--- src/rtl/data_mem_arbiter_pkg.sv ---
// Shared definitions for the data-memory arbiter: bus widths, data-memory
// window and the 2-bit sequencer state encodings.
package data_mem_arbiter_pkg;

    localparam int ADDRESS_LEN     = 32;
    localparam int INSTRUCTION_LEN = 32;
    localparam int DMEM_BASE       = 1024;
    localparam int DMEM_BYTES      = 256;

    // Sequencer states (kept as plain 2-bit constants for legacy tools)
    localparam logic [1:0] ST_IDLE   = 2'b00;
    localparam logic [1:0] ST_ACCESS = 2'b01;
    localparam logic [1:0] ST_DONE   = 2'b10;

    // A word access needs the two low address bits clear
    function automatic logic word_aligned(input logic [1:0] low_bits);
        return (low_bits == 2'b00);
    endfunction

endpackage

--- src/rtl/data_mem_arbiter_rr_arbiter2.sv ---
// Two-requester round-robin picker. When both requesters are valid the one
// that did not win last time is chosen; a lone requester always wins.
module rr_arbiter2 (
    input  logic valid0,
    input  logic valid1,
    input  logic last_grant,
    output logic grant_any,
    output logic grant_idx
);

    // Combinational grant selection
    always_comb begin
        grant_any = valid0 | valid1;
        grant_idx = 1'b0;
        if (valid0 && valid1) begin
            grant_idx = ~last_grant;
        end else if (valid1) begin
            grant_idx = 1'b1;
        end else begin
            grant_idx = 1'b0;
        end
    end

endmodule

--- src/rtl/data_mem_arbiter.sv ---
// Two-port arbiter/sequencer in front of the single-ported data memory.
// Port 0 is the CPU MEM stage, port 1 the loader/debug master. Each granted
// access holds the memory strobes for WAIT_CYCLES cycles, then reports on the
// granted port with a one-cycle done pulse. Misaligned or out-of-window
// addresses are rejected without any memory strobe.
module data_mem_arbiter
    import data_mem_arbiter_pkg::*;
#(
    parameter int ADDR_W      = ADDRESS_LEN,
    parameter int DATA_W      = INSTRUCTION_LEN,
    parameter int BASE_ADDR   = DMEM_BASE,
    parameter int MEM_BYTES   = DMEM_BYTES,
    parameter int WAIT_CYCLES = 2
) (
    input  logic              clk,
    input  logic              rst,
    input  logic              req0_valid,
    input  logic              req0_we,
    input  logic [ADDR_W-1:0] req0_addr,
    input  logic [DATA_W-1:0] req0_wdata,
    output logic              req0_done,
    output logic              req0_err,
    output logic [DATA_W-1:0] req0_rdata,
    input  logic              req1_valid,
    input  logic              req1_we,
    input  logic [ADDR_W-1:0] req1_addr,
    input  logic [DATA_W-1:0] req1_wdata,
    output logic              req1_done,
    output logic              req1_err,
    output logic [DATA_W-1:0] req1_rdata,
    output logic [ADDR_W-1:0] mem_address,
    output logic [DATA_W-1:0] mem_write_data,
    output logic              mem_read,
    output logic              mem_write,
    input  logic [DATA_W-1:0] mem_read_data
);

    localparam int CNT_W = $clog2(WAIT_CYCLES + 1);
    localparam logic [CNT_W-1:0] CNT_LOAD = CNT_W'(WAIT_CYCLES - 1);
    localparam logic [CNT_W-1:0] CNT_ZERO = {CNT_W{1'b0}};
    localparam logic [CNT_W-1:0] CNT_ONE  = CNT_W'(1);
    // Window bounds carry one extra bit so BASE+SIZE cannot wrap
    localparam logic [ADDR_W:0] WIN_LO = (ADDR_W+1)'(BASE_ADDR);
    localparam logic [ADDR_W:0] WIN_HI = (ADDR_W+1)'(BASE_ADDR) + (ADDR_W+1)'(MEM_BYTES);

    logic              grant_any_s;
    logic              grant_idx_s;
    logic              cand_we_s;
    logic [ADDR_W-1:0] cand_addr_s;
    logic [DATA_W-1:0] cand_wdata_s;
    logic              cand_bad_s;
    logic              access_s;
    logic              last_beat_s;
    logic              reject_s;
    logic              enter_done_s;
    logic              done_port_s;

    logic [1:0]        state_r;
    logic              last_grant_r;
    logic              grant_r;
    logic              we_r;
    logic [ADDR_W-1:0] addr_r;
    logic [DATA_W-1:0] wdata_r;
    logic [CNT_W-1:0]  cnt_r;
    logic              done0_r;
    logic              err0_r;
    logic [DATA_W-1:0] rdata0_r;
    logic              done1_r;
    logic              err1_r;
    logic [DATA_W-1:0] rdata1_r;

    rr_arbiter2 u_rr (
        .valid0     (req0_valid),
        .valid1     (req1_valid),
        .last_grant (last_grant_r),
        .grant_any  (grant_any_s),
        .grant_idx  (grant_idx_s)
    );

    // Select the fields of the port the arbiter would grant and screen its address
    always_comb begin
        cand_we_s    = 1'b0;
        cand_addr_s  = {ADDR_W{1'b0}};
        cand_wdata_s = {DATA_W{1'b0}};
        if (grant_idx_s) begin
            cand_we_s    = req1_we;
            cand_addr_s  = req1_addr;
            cand_wdata_s = req1_wdata;
        end else begin
            cand_we_s    = req0_we;
            cand_addr_s  = req0_addr;
            cand_wdata_s = req0_wdata;
        end
        cand_bad_s = !word_aligned(cand_addr_s[1:0])
                   || ({1'b0, cand_addr_s} <  WIN_LO)
                   || ({1'b0, cand_addr_s} >= WIN_HI);
    end

    // Sequencer events: last access beat, rejection, and which port reports next
    always_comb begin
        access_s     = (state_r == ST_ACCESS);
        last_beat_s  = access_s && (cnt_r == CNT_ZERO);
        reject_s     = (state_r == ST_IDLE) && grant_any_s && cand_bad_s;
        enter_done_s = reject_s || last_beat_s;
        if (state_r == ST_IDLE) begin
            done_port_s = grant_idx_s;
        end else begin
            done_port_s = grant_r;
        end
    end

    // Memory strobes are decoded from state so a reset drops them at once
    always_comb begin
        mem_read       = 1'b0;
        mem_write      = 1'b0;
        mem_address    = {ADDR_W{1'b0}};
        mem_write_data = {DATA_W{1'b0}};
        if (access_s) begin
            mem_read       = !we_r;
            mem_write      = we_r && (cnt_r == CNT_ZERO);
            mem_address    = addr_r;
            mem_write_data = wdata_r;
        end else begin
            mem_read       = 1'b0;
            mem_write      = 1'b0;
            mem_address    = {ADDR_W{1'b0}};
            mem_write_data = {DATA_W{1'b0}};
        end
    end

    // Sequencer state, grant bookkeeping and latched request
    always_ff @(posedge clk or negedge rst) begin
        if (!rst) begin
            state_r      <= ST_IDLE;
            last_grant_r <= 1'b1;
            grant_r      <= 1'b0;
            we_r         <= 1'b0;
            addr_r       <= {ADDR_W{1'b0}};
            wdata_r      <= {DATA_W{1'b0}};
            cnt_r        <= CNT_ZERO;
        end else begin
            case (state_r)
                ST_IDLE: begin
                    if (grant_any_s) begin
                        grant_r      <= grant_idx_s;
                        last_grant_r <= grant_idx_s;
                        we_r         <= cand_we_s;
                        addr_r       <= cand_addr_s;
                        wdata_r      <= cand_wdata_s;
                        if (cand_bad_s) begin
                            state_r <= ST_DONE;
                            cnt_r   <= CNT_ZERO;
                        end else begin
                            state_r <= ST_ACCESS;
                            cnt_r   <= CNT_LOAD;
                        end
                    end else begin
                        state_r <= ST_IDLE;
                    end
                end
                ST_ACCESS: begin
                    if (cnt_r == CNT_ZERO) begin
                        state_r <= ST_DONE;
                    end else begin
                        cnt_r <= cnt_r - CNT_ONE;
                    end
                end
                ST_DONE: begin
                    state_r <= ST_IDLE;
                end
                default: begin
                    state_r <= ST_IDLE;
                end
            endcase
        end
    end

    // Per-port completion pulse, error flag and held read data
    always_ff @(posedge clk or negedge rst) begin
        if (!rst) begin
            done0_r  <= 1'b0;
            err0_r   <= 1'b0;
            rdata0_r <= {DATA_W{1'b0}};
            done1_r  <= 1'b0;
            err1_r   <= 1'b0;
            rdata1_r <= {DATA_W{1'b0}};
        end else begin
            done0_r <= enter_done_s && (done_port_s == 1'b0);
            err0_r  <= reject_s     && (done_port_s == 1'b0);
            done1_r <= enter_done_s && (done_port_s == 1'b1);
            err1_r  <= reject_s     && (done_port_s == 1'b1);
            if (last_beat_s && !we_r) begin
                if (grant_r) begin
                    rdata1_r <= mem_read_data;
                end else begin
                    rdata0_r <= mem_read_data;
                end
            end else begin
                rdata0_r <= rdata0_r;
                rdata1_r <= rdata1_r;
            end
        end
    end

    assign req0_done  = done0_r;
    assign req0_err   = err0_r;
    assign req0_rdata = rdata0_r;
    assign req1_done  = done1_r;
    assign req1_err   = err1_r;
    assign req1_rdata = rdata1_r;

endmodule
--- config.mk ---
export PLATFORM = asap7
export DESIGN_NAME = data_mem_arbiter
export DESIGN_NICKNAME = d
export VERILOG_FILES = /design/src/rtl/data_mem_arbiter_pkg.sv /design/src/rtl/data_mem_arbiter_rr_arbiter2.sv /design/src/rtl/data_mem_arbiter.sv
export SDC_FILE = /design/constraint.sdc
export NUM_CORES = 1
export LEC_CHECK = 0
export ABC_AREA = 0
export BUFFER_PORTS_ARGS = -buffer_cell BUFx2_ASAP7_75t_R
export CAP_MARGIN = 15
export CORE_UTILIZATION = 40
export CORNER = WC
export CTS_CLUSTER_SIZE = 8
export DETAILED_ROUTE_END_ITERATION = 12
export HOLD_SLACK_MARGIN = 10.0
export PLACE_DENSITY = 0.68
export SLEW_MARGIN = 20
export SYNTH_ARGS = -nofsm -noshare
export SYNTH_HDL_FRONTEND = slang
export SYNTH_SLANG_ARGS = --single-unit
--- constraint.sdc ---
# times in ps, capacitances in fF
create_clock -name clk -period 430 [get_ports clk]
set_clock_uncertainty 15 [all_clocks]
set_input_delay 0 -clock clk [delete_from_list [all_inputs] [get_ports clk]]
set_output_delay 0 -clock clk [all_outputs]
set_load 2 [all_outputs]
==> results.sh, run 1 <==
export IMPL_peakVddDrop_v=0.00246
export IMPL_drtAntennaViolNets=0
export IMPL_cts_buffer_depth=2
export IMPL_clk_pin_slew_ps=27
export IMPL_synth_comb_area_leader="compound AO/OA/AOI/OAI gates"
export IMPL_diodes=0
export IMPL_end_kind="flop"
export IMPL_clkSinkCount=139
export IMPL_yosys_area_share_adder=0
export IMPL_dieArea_um2=335
export IMPL_yosys_area_top_type="DFFASRHQNx1"
export IMPL_maxCapViolations=0
export IMPL_cp_required_ps=528
export IMPL_first_iter_violations=261
export IMPL_htree_levels=4
export IMPL_ys_seq_area_frac=0.495
export IMPL_final_core_util=0.754
export IMPL_ys_dominant_reg_cell="DFFASRHQNx1"
export IMPL_cts_root_buffer="BUFx4"
export IMPL_crit_chain="BUFx3 > OA211x2 > AO21x1 > OR4x1 > OR4x2 > AO32x1"
export IMPL_avgSynthCellArea_um2=0.137
export IMPL_path_max_fanout=7
export IMPL_grt_max_degree=61
export IMPL_rsz0062_at_grt="yes"
export IMPL_dp_slack_ps=-45.3
export IMPL_fin_crit_ps=486
export IMPL_grt_pass1_vias=9755
export IMPL_synthesis_area_um2=106
export IMPL_p_leak_uw=2.50
export IMPL_regToRegSetupSlack_ps=-56
export IMPL_io_pins=300
export IMPL_synth_seq_cells=139
export IMPL_drt_wirelength_per_cell_um=2.01
export IMPL_port_buffers=299
export IMPL_synth_compound_area_frac=0.216
export IMPL_ys_types=24
export IMPL_arrival_ps=584
export IMPL_critPathLaunchType="flop"
export IMPL_grt_overflow=0
export IMPL_coreArea_um2=263
export IMPL_grt_pass1_wl_um=4980
export IMPL_insertion_delay_ps=125
export IMPL_fin_crit_sh=1.13
export IMPL_setup_ws_ps=-56.2
export IMPL_cts_tree="done"
export IMPL_max_stage_delay_ps=107
export IMPL_max_slew_margin=0.515
export IMPL_hold_viol=28
export IMPL_grt_usage=0.114
export IMPL_worstMarginPinSlew_ps=155
export IMPL_power_density_nw_per_um2=4420
export IMPL_critPathKind="reg2reg"
export IMPL_tns_ps=-1320
export IMPL_status="complete, but fails checks"
export IMPL_synthTopCellsByArea="DFFASRHQNx1 50%, NOR2x1 10%, OA211x2 7.1%, AOI21x1 6.6%, AO21x1 5.8%"
export IMPL_cts_buffers=17
export IMPL_rows=60
export IMPL_place_hpwl_um=2080
export IMPL_yosysWarnings=1
export IMPL_fmax_ghz=2.06
export IMPL_die_height_um=18.3
export IMPL_die_w_um=18.3
export IMPL_finalMaxSlewViolations=0
export IMPL_ys_async_sr_fraction=1.00
export IMPL_drt_total_wl_um=3980
export IMPL_yosys_area_share_simple=0.194
export IMPL_setup_violations=71
export IMPL_num_vias=12196
export IMPL_slowest_stage="DFFASRHQNx1"
export IMPL_fin_cells=1977
export IMPL_gp_congestion=0.539
export IMPL_finish_net_count=2010
export IMPL_vias_per_cell=6.17
export IMPL_hp_class="in2reg"
export IMPL_hold_slack_ps=-6.07
export IMPL_violations="hold timing, setup timing"
export IMPL_drcViolationCount=0
export IMPL_synthCells=775
export IMPL_drive_above_1_share=0.611
export IMPL_dpl_cell_count=1317
export IMPL_dr_pass1_iters=4
export IMPL_yosysTopAreaCellShare=0.495
export IMPL_initial_core_util=0.404
export IMPL_synth_xor_xnor_area_share=0
export IMPL_area_growth_pct=86.6
[final timing paths]
check,from,to,cells past startpoint
max,last_grant_r,state_r[1],6
min,req1_wdata[10],wdata_r[10],7
max reg2reg,last_grant_r,state_r[1],6
min reg2reg,wdata_r[25],wdata_r[25],1
max in group asynchronous,rst,req1_done,10
min in group asynchronous,rst,last_grant_r,9
[metal layers]
| metal | wire length [µm] | track usage | vias up |
|---|---|---|---|
| M7 | 0 | 0 | - |
| M3 | 2020 | 0.220 | 1162 |
| M5 | 205 | 0.0362 | 2 |
| M4 | 540 | 0.0508 | 198 |
| M1 | - | - | 4479 |
| M2 | 1220 | 0.254 | 6355 |
| M6 | 0 | 0 | 0 |
[synth_stat cells (4+ instances only)]
library cell,instances
DFFASRHQNx1,139
INVx1,135
NOR2x1,127
AO21x1,71
NAND2x1,68
OA211x2,65
AOI21x1,60
BUFx2,49
OR4x1,14
OA21x2,10
AND2x2,7
AND3x1,5
AND4x1,4
OAI21x1,4
[final cells by class]
class | count | area [µm²]
multi-input cells | 446 | 46.7
repair buffers | 965 | 77.6
inverters | 136 | 5.96
fillers | 1022 | 64.7
tie cells | 139 | 6.08
clock buffers | 17 | 3.37
well taps | 120 | 3.50
clock inverters | 15 | 2.70
flip-flops and latches | 139 | 52.7
[placed cells by master, fill, tap and decap left out, types with 2 or more instances in the layout]
cell type,n
BUFx3,16
NAND2x1,67
OAI21x1,4
INVx1,135
AND2x4,3
AO21x1,70
AND3x1,5
BUFx10,16
INVx3,2
OR3x1,3
AND4x1,4
OR2x2,2
INVx4,3
TIEHIx1,139
AOI21x1,60
OA21x2,10
AO31x2,2
AND2x2,4
BUFx5,3
DFFASRHQNx1,139
BUFx6f,63
CKINVDCx6p67,4
BUFx2,869
OR4x1,13
BUFx4,2
INVx6,4
OA211x2,65
NOR2x1,79
BUFx8,2
AND5x1,2
BUFx12f,11
NOR2x2,48
[state kept, by name, indices dropped and copies added, names as in the netlist]
name and flops:
addr_r 32, cnt_r 2, grant_r 1, last_grant_r 1, req0_done 1, req0_err 1
req0_rdata 32, req1_done 1, req1_err 1, req1_rdata 32, state_r 2, wdata_r 32
we_r 1
[power breakdown]
group          leakage [µW]  internal, µW  switching (µW)
clock network        0.0975           148             144
registers             0.328           287            44.3
logic                  2.07           138             114
[metrics by stage]
step                      power (µW)  instance area, µm²
final                            878                 199
after global routing             900                 199
after CTS                        825                 173
after detailed placement         491                 137
after global placement           488                 137
after floorplan                  437                 113
[kinds of logic after synthesis]
logic type	Yosys count
simple gates	232
buf+inv	189
flops	139
compound gates	214
other cells	1
[timing repair]
item | in CTS | in global routing
hold endpoints to repair | 272 | 68
cloned | 6 | 0
hold buffers | 276 | 330
setup endpoints to repair | 125 | 100
pin swaps | 1 | 5
setup buffers | 15 | 5
[worst max-delay path, delay by kind of cell (launching register included)]
family                 cells  cell delay (ps)
AOI/OAI and AO/OA          3              151
and+or+nand+nor            2              148
DFF                        1              107
buffers and inverters      1               49
Note: power is estimated with default switching activity, not from simulation.
==> run 2: changes to the inputs <==
--- a/config.mk
+++ b/config.mk
@@ -10,6 +10,7 @@
 export CAP_MARGIN = 15
 export CORE_UTILIZATION = 40
 export CORNER = WC
+export CTS_BUF_LIST = BUFx8_ASAP7_75t_R
 export CTS_CLUSTER_SIZE = 8
 export DETAILED_ROUTE_END_ITERATION = 12
 export HOLD_SLACK_MARGIN = 10.0
@@ -18,3 +19,4 @@
 export SYNTH_ARGS = -nofsm -noshare
 export SYNTH_HDL_FRONTEND = slang
 export SYNTH_SLANG_ARGS = --single-unit
+export TNS_END_PERCENT = 30
==> run 2 against run 1 <==
Compared with the run above: flip-flop and latch count unchanged; worst hold slack better by 20 ps; total power down 6.9%; die area unchanged; sequential power shrank 3%; the flow finishes with violations (setup timing); core utilization shrank 7.1 points; largest power group unchanged.
==> results.sh, run 2 (synthesis gave the netlist of run 1 again) <==
export IMPL_grt_overflow=0
export IMPL_setup_violations=65
export IMPL_cp_required_ps=503
export IMPL_whs_path_depth=6
export IMPL_status="complete, but fails checks"
export IMPL_p_sw_frac=0.333
export IMPL_drt_wirelength_per_cell_um=1.91
export IMPL_violations="setup timing"
export IMPL_p_leak_uw=1.98
export IMPL_finish_net_count=1878
export IMPL_die_height_um=18.3
export IMPL_placed_area_um2=137
export IMPL_regToRegSetupSlack_ps=-38
export IMPL_first_iter_violations=223
export IMPL_p_clk_frac=0.321
export IMPL_vias_per_cell=6.16
export IMPL_area_growth_pct=69.1
export IMPL_clkSinkCount=139
export IMPL_most_common_layout_cells="807 x BUFx2, 139 x DFFASRHQNx1, 139 x TIEHIx1"
export IMPL_htree_levels=4
export IMPL_insertion_delay_ps=92
export IMPL_maxCapViolations=0
export IMPL_worstMarginPinSlew_ps=236
export IMPL_drtAntennaViolNets=0
export IMPL_setup_ws_ps=-38.0
export IMPL_path_max_fanout=7
export IMPL_arrival_ps=541
export IMPL_die_w_um=18.3
export IMPL_max_slew_margin=0.262
export IMPL_dieArea_um2=335
export IMPL_grt_usage=0.109
export IMPL_peakVddDrop_v=0.00210
export IMPL_layout_commonest_cell="BUFx2"
export IMPL_grt_pass1_wl_um=4780
export IMPL_drt_total_wl_um=3520
export IMPL_drive_above_1_share=0.554
export IMPL_gp_congestion=0.552
export IMPL_switching_power_uw=272
export IMPL_cts_root_buffer="BUFx8"
export IMPL_clk_pin_slew_ps=27
export IMPL_cts_buffers=17
export IMPL_critPathLaunchType="flop"
export IMPL_num_vias=11366
export IMPL_rsz0062_at_grt="yes"
export IMPL_worstSetupStartpoint="last_grant_r"
export IMPL_power_density_nw_per_um2=4540
export IMPL_fmax_ghz=2.14
export IMPL_end_kind="flop"
export IMPL_grt_max_degree=63
export IMPL_combinationalPowerShare=0.284
export IMPL_finalMaxSlewViolations=0
export IMPL_dr_pass1_iters=4
export IMPL_worstReg2RegEnd="state_r[1]"
export IMPL_initial_core_util=0.404
export IMPL_place_hpwl_um=2050
export IMPL_diodes=0
export IMPL_fin_area_um2=180
export IMPL_coreArea_um2=263
export IMPL_drcViolationCount=0
export IMPL_fin_crit_sh=1.09
export IMPL_hold_start="req1_addr[29]"
export IMPL_p_seq_frac=0.395
export IMPL_r2r_start="last_grant_r"
export IMPL_port_buffers=299
export IMPL_critPathKind="reg2reg"
export IMPL_hp_class="in2reg"
export IMPL_hold_viol=0
export IMPL_grt_pass1_vias=9560
export IMPL_fin_crit_ps=468
export IMPL_internal_power_uw=543
export IMPL_cts_tree="done"
export IMPL_cts_buffer_depth=2
export IMPL_r2r_cells=6
export IMPL_io_pins=300
export IMPL_rows=60
export IMPL_p_total_uw=817
export IMPL_hold_end="addr_r[29]"
[run 2: per-stage QoR]
| step | setup TNS (ps) | hold slack (ps) | worst slack (ps) | utilization | instances |
|---|---|---|---|---|---|
| after floorplan | -341 | -57.8 | -22.9 | - | 913 |
| after global placement | -832 | 11.6 | -36.9 | 0.521 | 1315 |
| after detailed placement | -1312 | 9.46 | -40.0 | 0.521 | 1315 |
| after CTS | -981 | -49.1 | -32.5 | 0.620 | 1622 |
| after global routing | -1903 | 10.7 | -45.0 | 0.683 | 1845 |
| final | -643 | 14.2 | -38.0 | 0.683 | 1845 |
[run 2: what timing repair did]
action	4_1_cts	5_1_grt
setup endpoints to repair	124	163
hold buffers	273	220
pin swaps	0	3
setup buffers	1	2
cloned	1	1
endpoints found under the hold margin	207	67
[run 2: how the worst max path moves through the flow]
| stage | to | slack, ps | cells after the start |
|---|---|---|---|
| after CTS | state_r[1] | -32 | 6 |
| final | state_r[1] | -38 | 6 |
| after detailed placement | state_r[1] | -40 | 6 |
| after global placement | state_r[1] | -37 | 6 |
| after floorplan | state_r[1] | -23 | 8 |
| after global routing | state_r[1] | -45 | 6 |
[run 2: worst max-delay path, stage by stage, from the launching register on]
cell and delay (ps):
DFFASRHQNx1 106, BUFx3 47, OA211x2 50, AO21x1 40, OR4x1 59, OR4x2 88
AO32x1 56
[run 2: power by group through the flow]
| stage | clock network, µW | registers (µW) | logic, µW |
|---|---|---|---|
| finish | 263 | 323 | 232 |
| global route | 275 | 325 | 242 |
| CTS | 266 | 322 | 197 |
| detailed placement | 0 | 327 | 162 |
| global placement | 0 | 327 | 161 |
| floorplan | 0 | 322 | 114 |
[run 2: final cells by class]
class | instances | area [µm²]
Tie cell | 139 | 6.08
Fill cell | 1146 | 83.4
Clock buffer | 19 | 3.32
Tap cell | 120 | 3.50
Timing Repair Buffer | 833 | 62.4
Multi-Input combinational cell | 446 | 43.8
Sequential cell | 139 | 52.7
Clock inverter | 13 | 2.14
Inverter | 136 | 5.96
[run 2: layer usage]
metal	GRT usage	part of all wire	routed length, µm
M6	0	0	0
M2	0.239	0.32	1130
M4	0.0500	0.13	467
M3	0.215	0.49	1740
M7	0	0	0
M5	0.0329	0.052	184
==> run 3: changes to the inputs <==
--- a/config.mk
+++ b/config.mk
@@ -8,13 +8,15 @@
 export ABC_AREA = 0
 export BUFFER_PORTS_ARGS = -buffer_cell BUFx2_ASAP7_75t_R
 export CAP_MARGIN = 15
-export CORE_UTILIZATION = 40
+export CORE_UTILIZATION = 45
 export CORNER = WC
 export CTS_BUF_LIST = BUFx8_ASAP7_75t_R
 export CTS_CLUSTER_SIZE = 8
 export DETAILED_ROUTE_END_ITERATION = 12
 export HOLD_SLACK_MARGIN = 10.0
-export PLACE_DENSITY = 0.68
+export MAX_ROUTING_LAYER = M5
+export PLACE_DENSITY = 0.74
+export REMOVE_ABC_BUFFERS = 1
 export SLEW_MARGIN = 20
 export SYNTH_ARGS = -nofsm -noshare
 export SYNTH_HDL_FRONTEND = slang
==> run 3 against run 2 <==
Compared with the run above: the flow still finishes with violations (setup timing); via count is 0.51% lower; sequential share of layout area is 0.17 points lower; count of clock-buffer cells in the layout stayed put; first-iteration DRC count is 2.7% higher; sequential power hardly changed; global-route usage is 5.2 points higher; worst hold slack worse by 0.47 ps; flip-flop and latch count stayed put; non-clock buffer count stayed put; setup slack worse by 8.9 ps; critical path type unchanged; critical endpoint is now req0_done.
==> results.sh, run 3 (synthesis gave the netlist of run 1 again) <==
export IMPL_area_growth_pct=70.1
export IMPL_rsz0062_at_grt="yes"
export IMPL_crit_path_frequent_cell="OR4x1"
export IMPL_finish_net_count=1878
export IMPL_grt_pass1_wl_um=4810
export IMPL_dieArea_um2=302
export IMPL_insertion_delay_ps=90
export IMPL_place_hpwl_um=2030
export IMPL_r2r_start="last_grant_r"
export IMPL_worstReg2RegEnd="req0_done"
export IMPL_cp_required_ps=497
export IMPL_die_height_um=17.4
export IMPL_combinationalPowerShare=0.290
export IMPL_first_iter_violations=229
export IMPL_fin_cells=1837
export IMPL_r2r_cells=7
export IMPL_slowest_stage="DFFASRHQNx1"
export IMPL_placed_area_um2=138
export IMPL_setup_ws_ps=-46.9
export IMPL_internal_power_uw=548
export IMPL_diodes=0
export IMPL_maxCapViolations=0
export IMPL_fin_area_um2=181
export IMPL_setup_violations=7
export IMPL_critPathCapture="req0_done"
export IMPL_fin_crit_sh=1.11
export IMPL_initial_core_util=0.459
export IMPL_ff_latch_area_um2=52.7
export IMPL_dr_pass1_iters=7
export IMPL_top_layer_used="M5"
export IMPL_max_slew_margin=0.269
export IMPL_clk_pin_slew_ps=25
export IMPL_m2Wirelength_um=1110
export IMPL_fillCellCount=858
export IMPL_crit_chain="BUFx3 > OA211x2 > AO21x1 > OR4x1 > OR4x1 > BUFx6f > AO31x2"
export IMPL_switching_power_uw=278
export IMPL_clkSinkCount=139
export IMPL_htree_levels=4
export IMPL_cts_buffer_depth=2
export IMPL_worstSetupStartpoint="last_grant_r"
export IMPL_status="complete, but fails checks"
export IMPL_cts_root_buffer="BUFx8"
export IMPL_fmax_ghz=2.10
export IMPL_grt_usage=0.161
export IMPL_dp_slack_ps=-64.0
export IMPL_drive_above_1_share=0.556
export IMPL_arrival_ps=544
export IMPL_grt_pass1_vias=9634
export IMPL_path_depth=7
export IMPL_critPathLaunchType="flop"
export IMPL_peakVddDrop_v=0.00208
export IMPL_wl_m3_um=1870
export IMPL_cts_buffers=17
export IMPL_p_clk_frac=0.317
export IMPL_m4_length_um=573
export IMPL_power_density_nw_per_um2=4580
export IMPL_fin_crit_ps=477
export IMPL_path_buf_inv=2
export IMPL_p_total_uw=828
export IMPL_num_vias=11308
export IMPL_most_common_layout_cells="780 x BUFx2, 139 x DFFASRHQNx1, 139 x TIEHIx1"
export IMPL_drcViolationCount=0
export IMPL_worstMarginPinSlew_ps=234
export IMPL_dpl_cell_count=1314
export IMPL_hp_class="in2reg"
export IMPL_violations="setup timing"
export IMPL_drtAntennaViolNets=0
export IMPL_rows=56
export IMPL_drt_wirelength_per_cell_um=2.02
export IMPL_io_pins=300
export IMPL_hold_start="req0_wdata[27]"
export IMPL_p_sw_frac=0.336
export IMPL_port_buffers=299
export IMPL_die_w_um=17.4
export IMPL_drt_total_wl_um=3720
export IMPL_path_max_fanout=6
export IMPL_coreArea_um2=232
export IMPL_tns_ps=-260
export IMPL_critPathKind="reg2reg"
export IMPL_gp_congestion=0.603
export IMPL_multi_input_area_um2=44.1
export IMPL_grt_overflow=0
export IMPL_regToRegSetupSlack_ps=-47
export IMPL_max_stage_delay_ps=108
export IMPL_cts_tree="done"
export IMPL_hold_viol=0
export IMPL_grt_max_degree=78
export IMPL_p_seq_frac=0.393
export IMPL_layout_commonest_cell="BUFx2"
export IMPL_vias_per_cell=6.16
export IMPL_end_kind="flop"
export IMPL_finalMaxSlewViolations=0
export IMPL_p_leak_uw=2.06
export IMPL_cp_top_family="simple AND/OR/NAND/NOR gates"
-- run 3: cell types whose count changed in the layout (fill, tap and decap cells not counted), sizes merged --
cell and delta:
INV +2, CKINVDC -2
-- run 3: worst min path at each step --
stage	cells past startpoint	endpoint	slack (ps)
after global routing	6	wdata_r[27]	11
after detailed placement	2	req0_rdata[17]	24
after floorplan	0	last_grant_r	-58
after CTS	4	wdata_r[23]	-50
after global placement	2	req1_rdata[14]	23
final	6	wdata_r[27]	14
-- run 3: area by class of cell --
cell class                      instances  share of cell area
Multi-Input combinational cell        446               0.244
Tie cell                              139              0.0336
Inverter                              136              0.0330
Sequential cell                       139               0.291
Clock buffer                           19              0.0184
Tap cell                              112              0.0180
Clock inverter                         13             0.00983
Timing Repair Buffer                  833               0.352
-- run 3: repair_timing --
action / CTS / global route
setup buffers: 6 / 2
hold endpoints to repair: 214 / 65
endpoints found under the setup margin: 103 / 133
pin swaps: 1 / 2
gates cloned: 0 / 2
hold buffers: 272 / 209
-- run 3: metal layers --
layer	global-route usage	vias up
M1	-	4215
M2	0.269	5802
M3	0.244	1123
M4	0.0579	168
M5	0.0374	0
M6	-	0
M7	-	-
-- run 3: worst register-to-register path, delay by kind of cell (launching register included) --
family          cells  stage delay, ps
flops               1             108
compound gates      3             118
buf+inv             2              88
simple gates        2             142
-- run 3: through the flow --
step                hold WS (ps)  utilization
global route                10.7        0.780
floorplan                  -57.8            -
finish                      13.8        0.780
detailed placement          23.7        0.595
global placement            23.3        0.595
CTS                        -50.4        0.706
-- run 3: power by group through the flow --
stage | Combinational (µW) | Clock, µW | Sequential [µW]
after floorplan | 117 | 0 | 324
after CTS | 201 | 265 | 322
final | 240 | 263 | 326
after global placement | 161 | 0 | 328
after global routing | 249 | 274 | 327
after detailed placement | 163 | 0 | 328
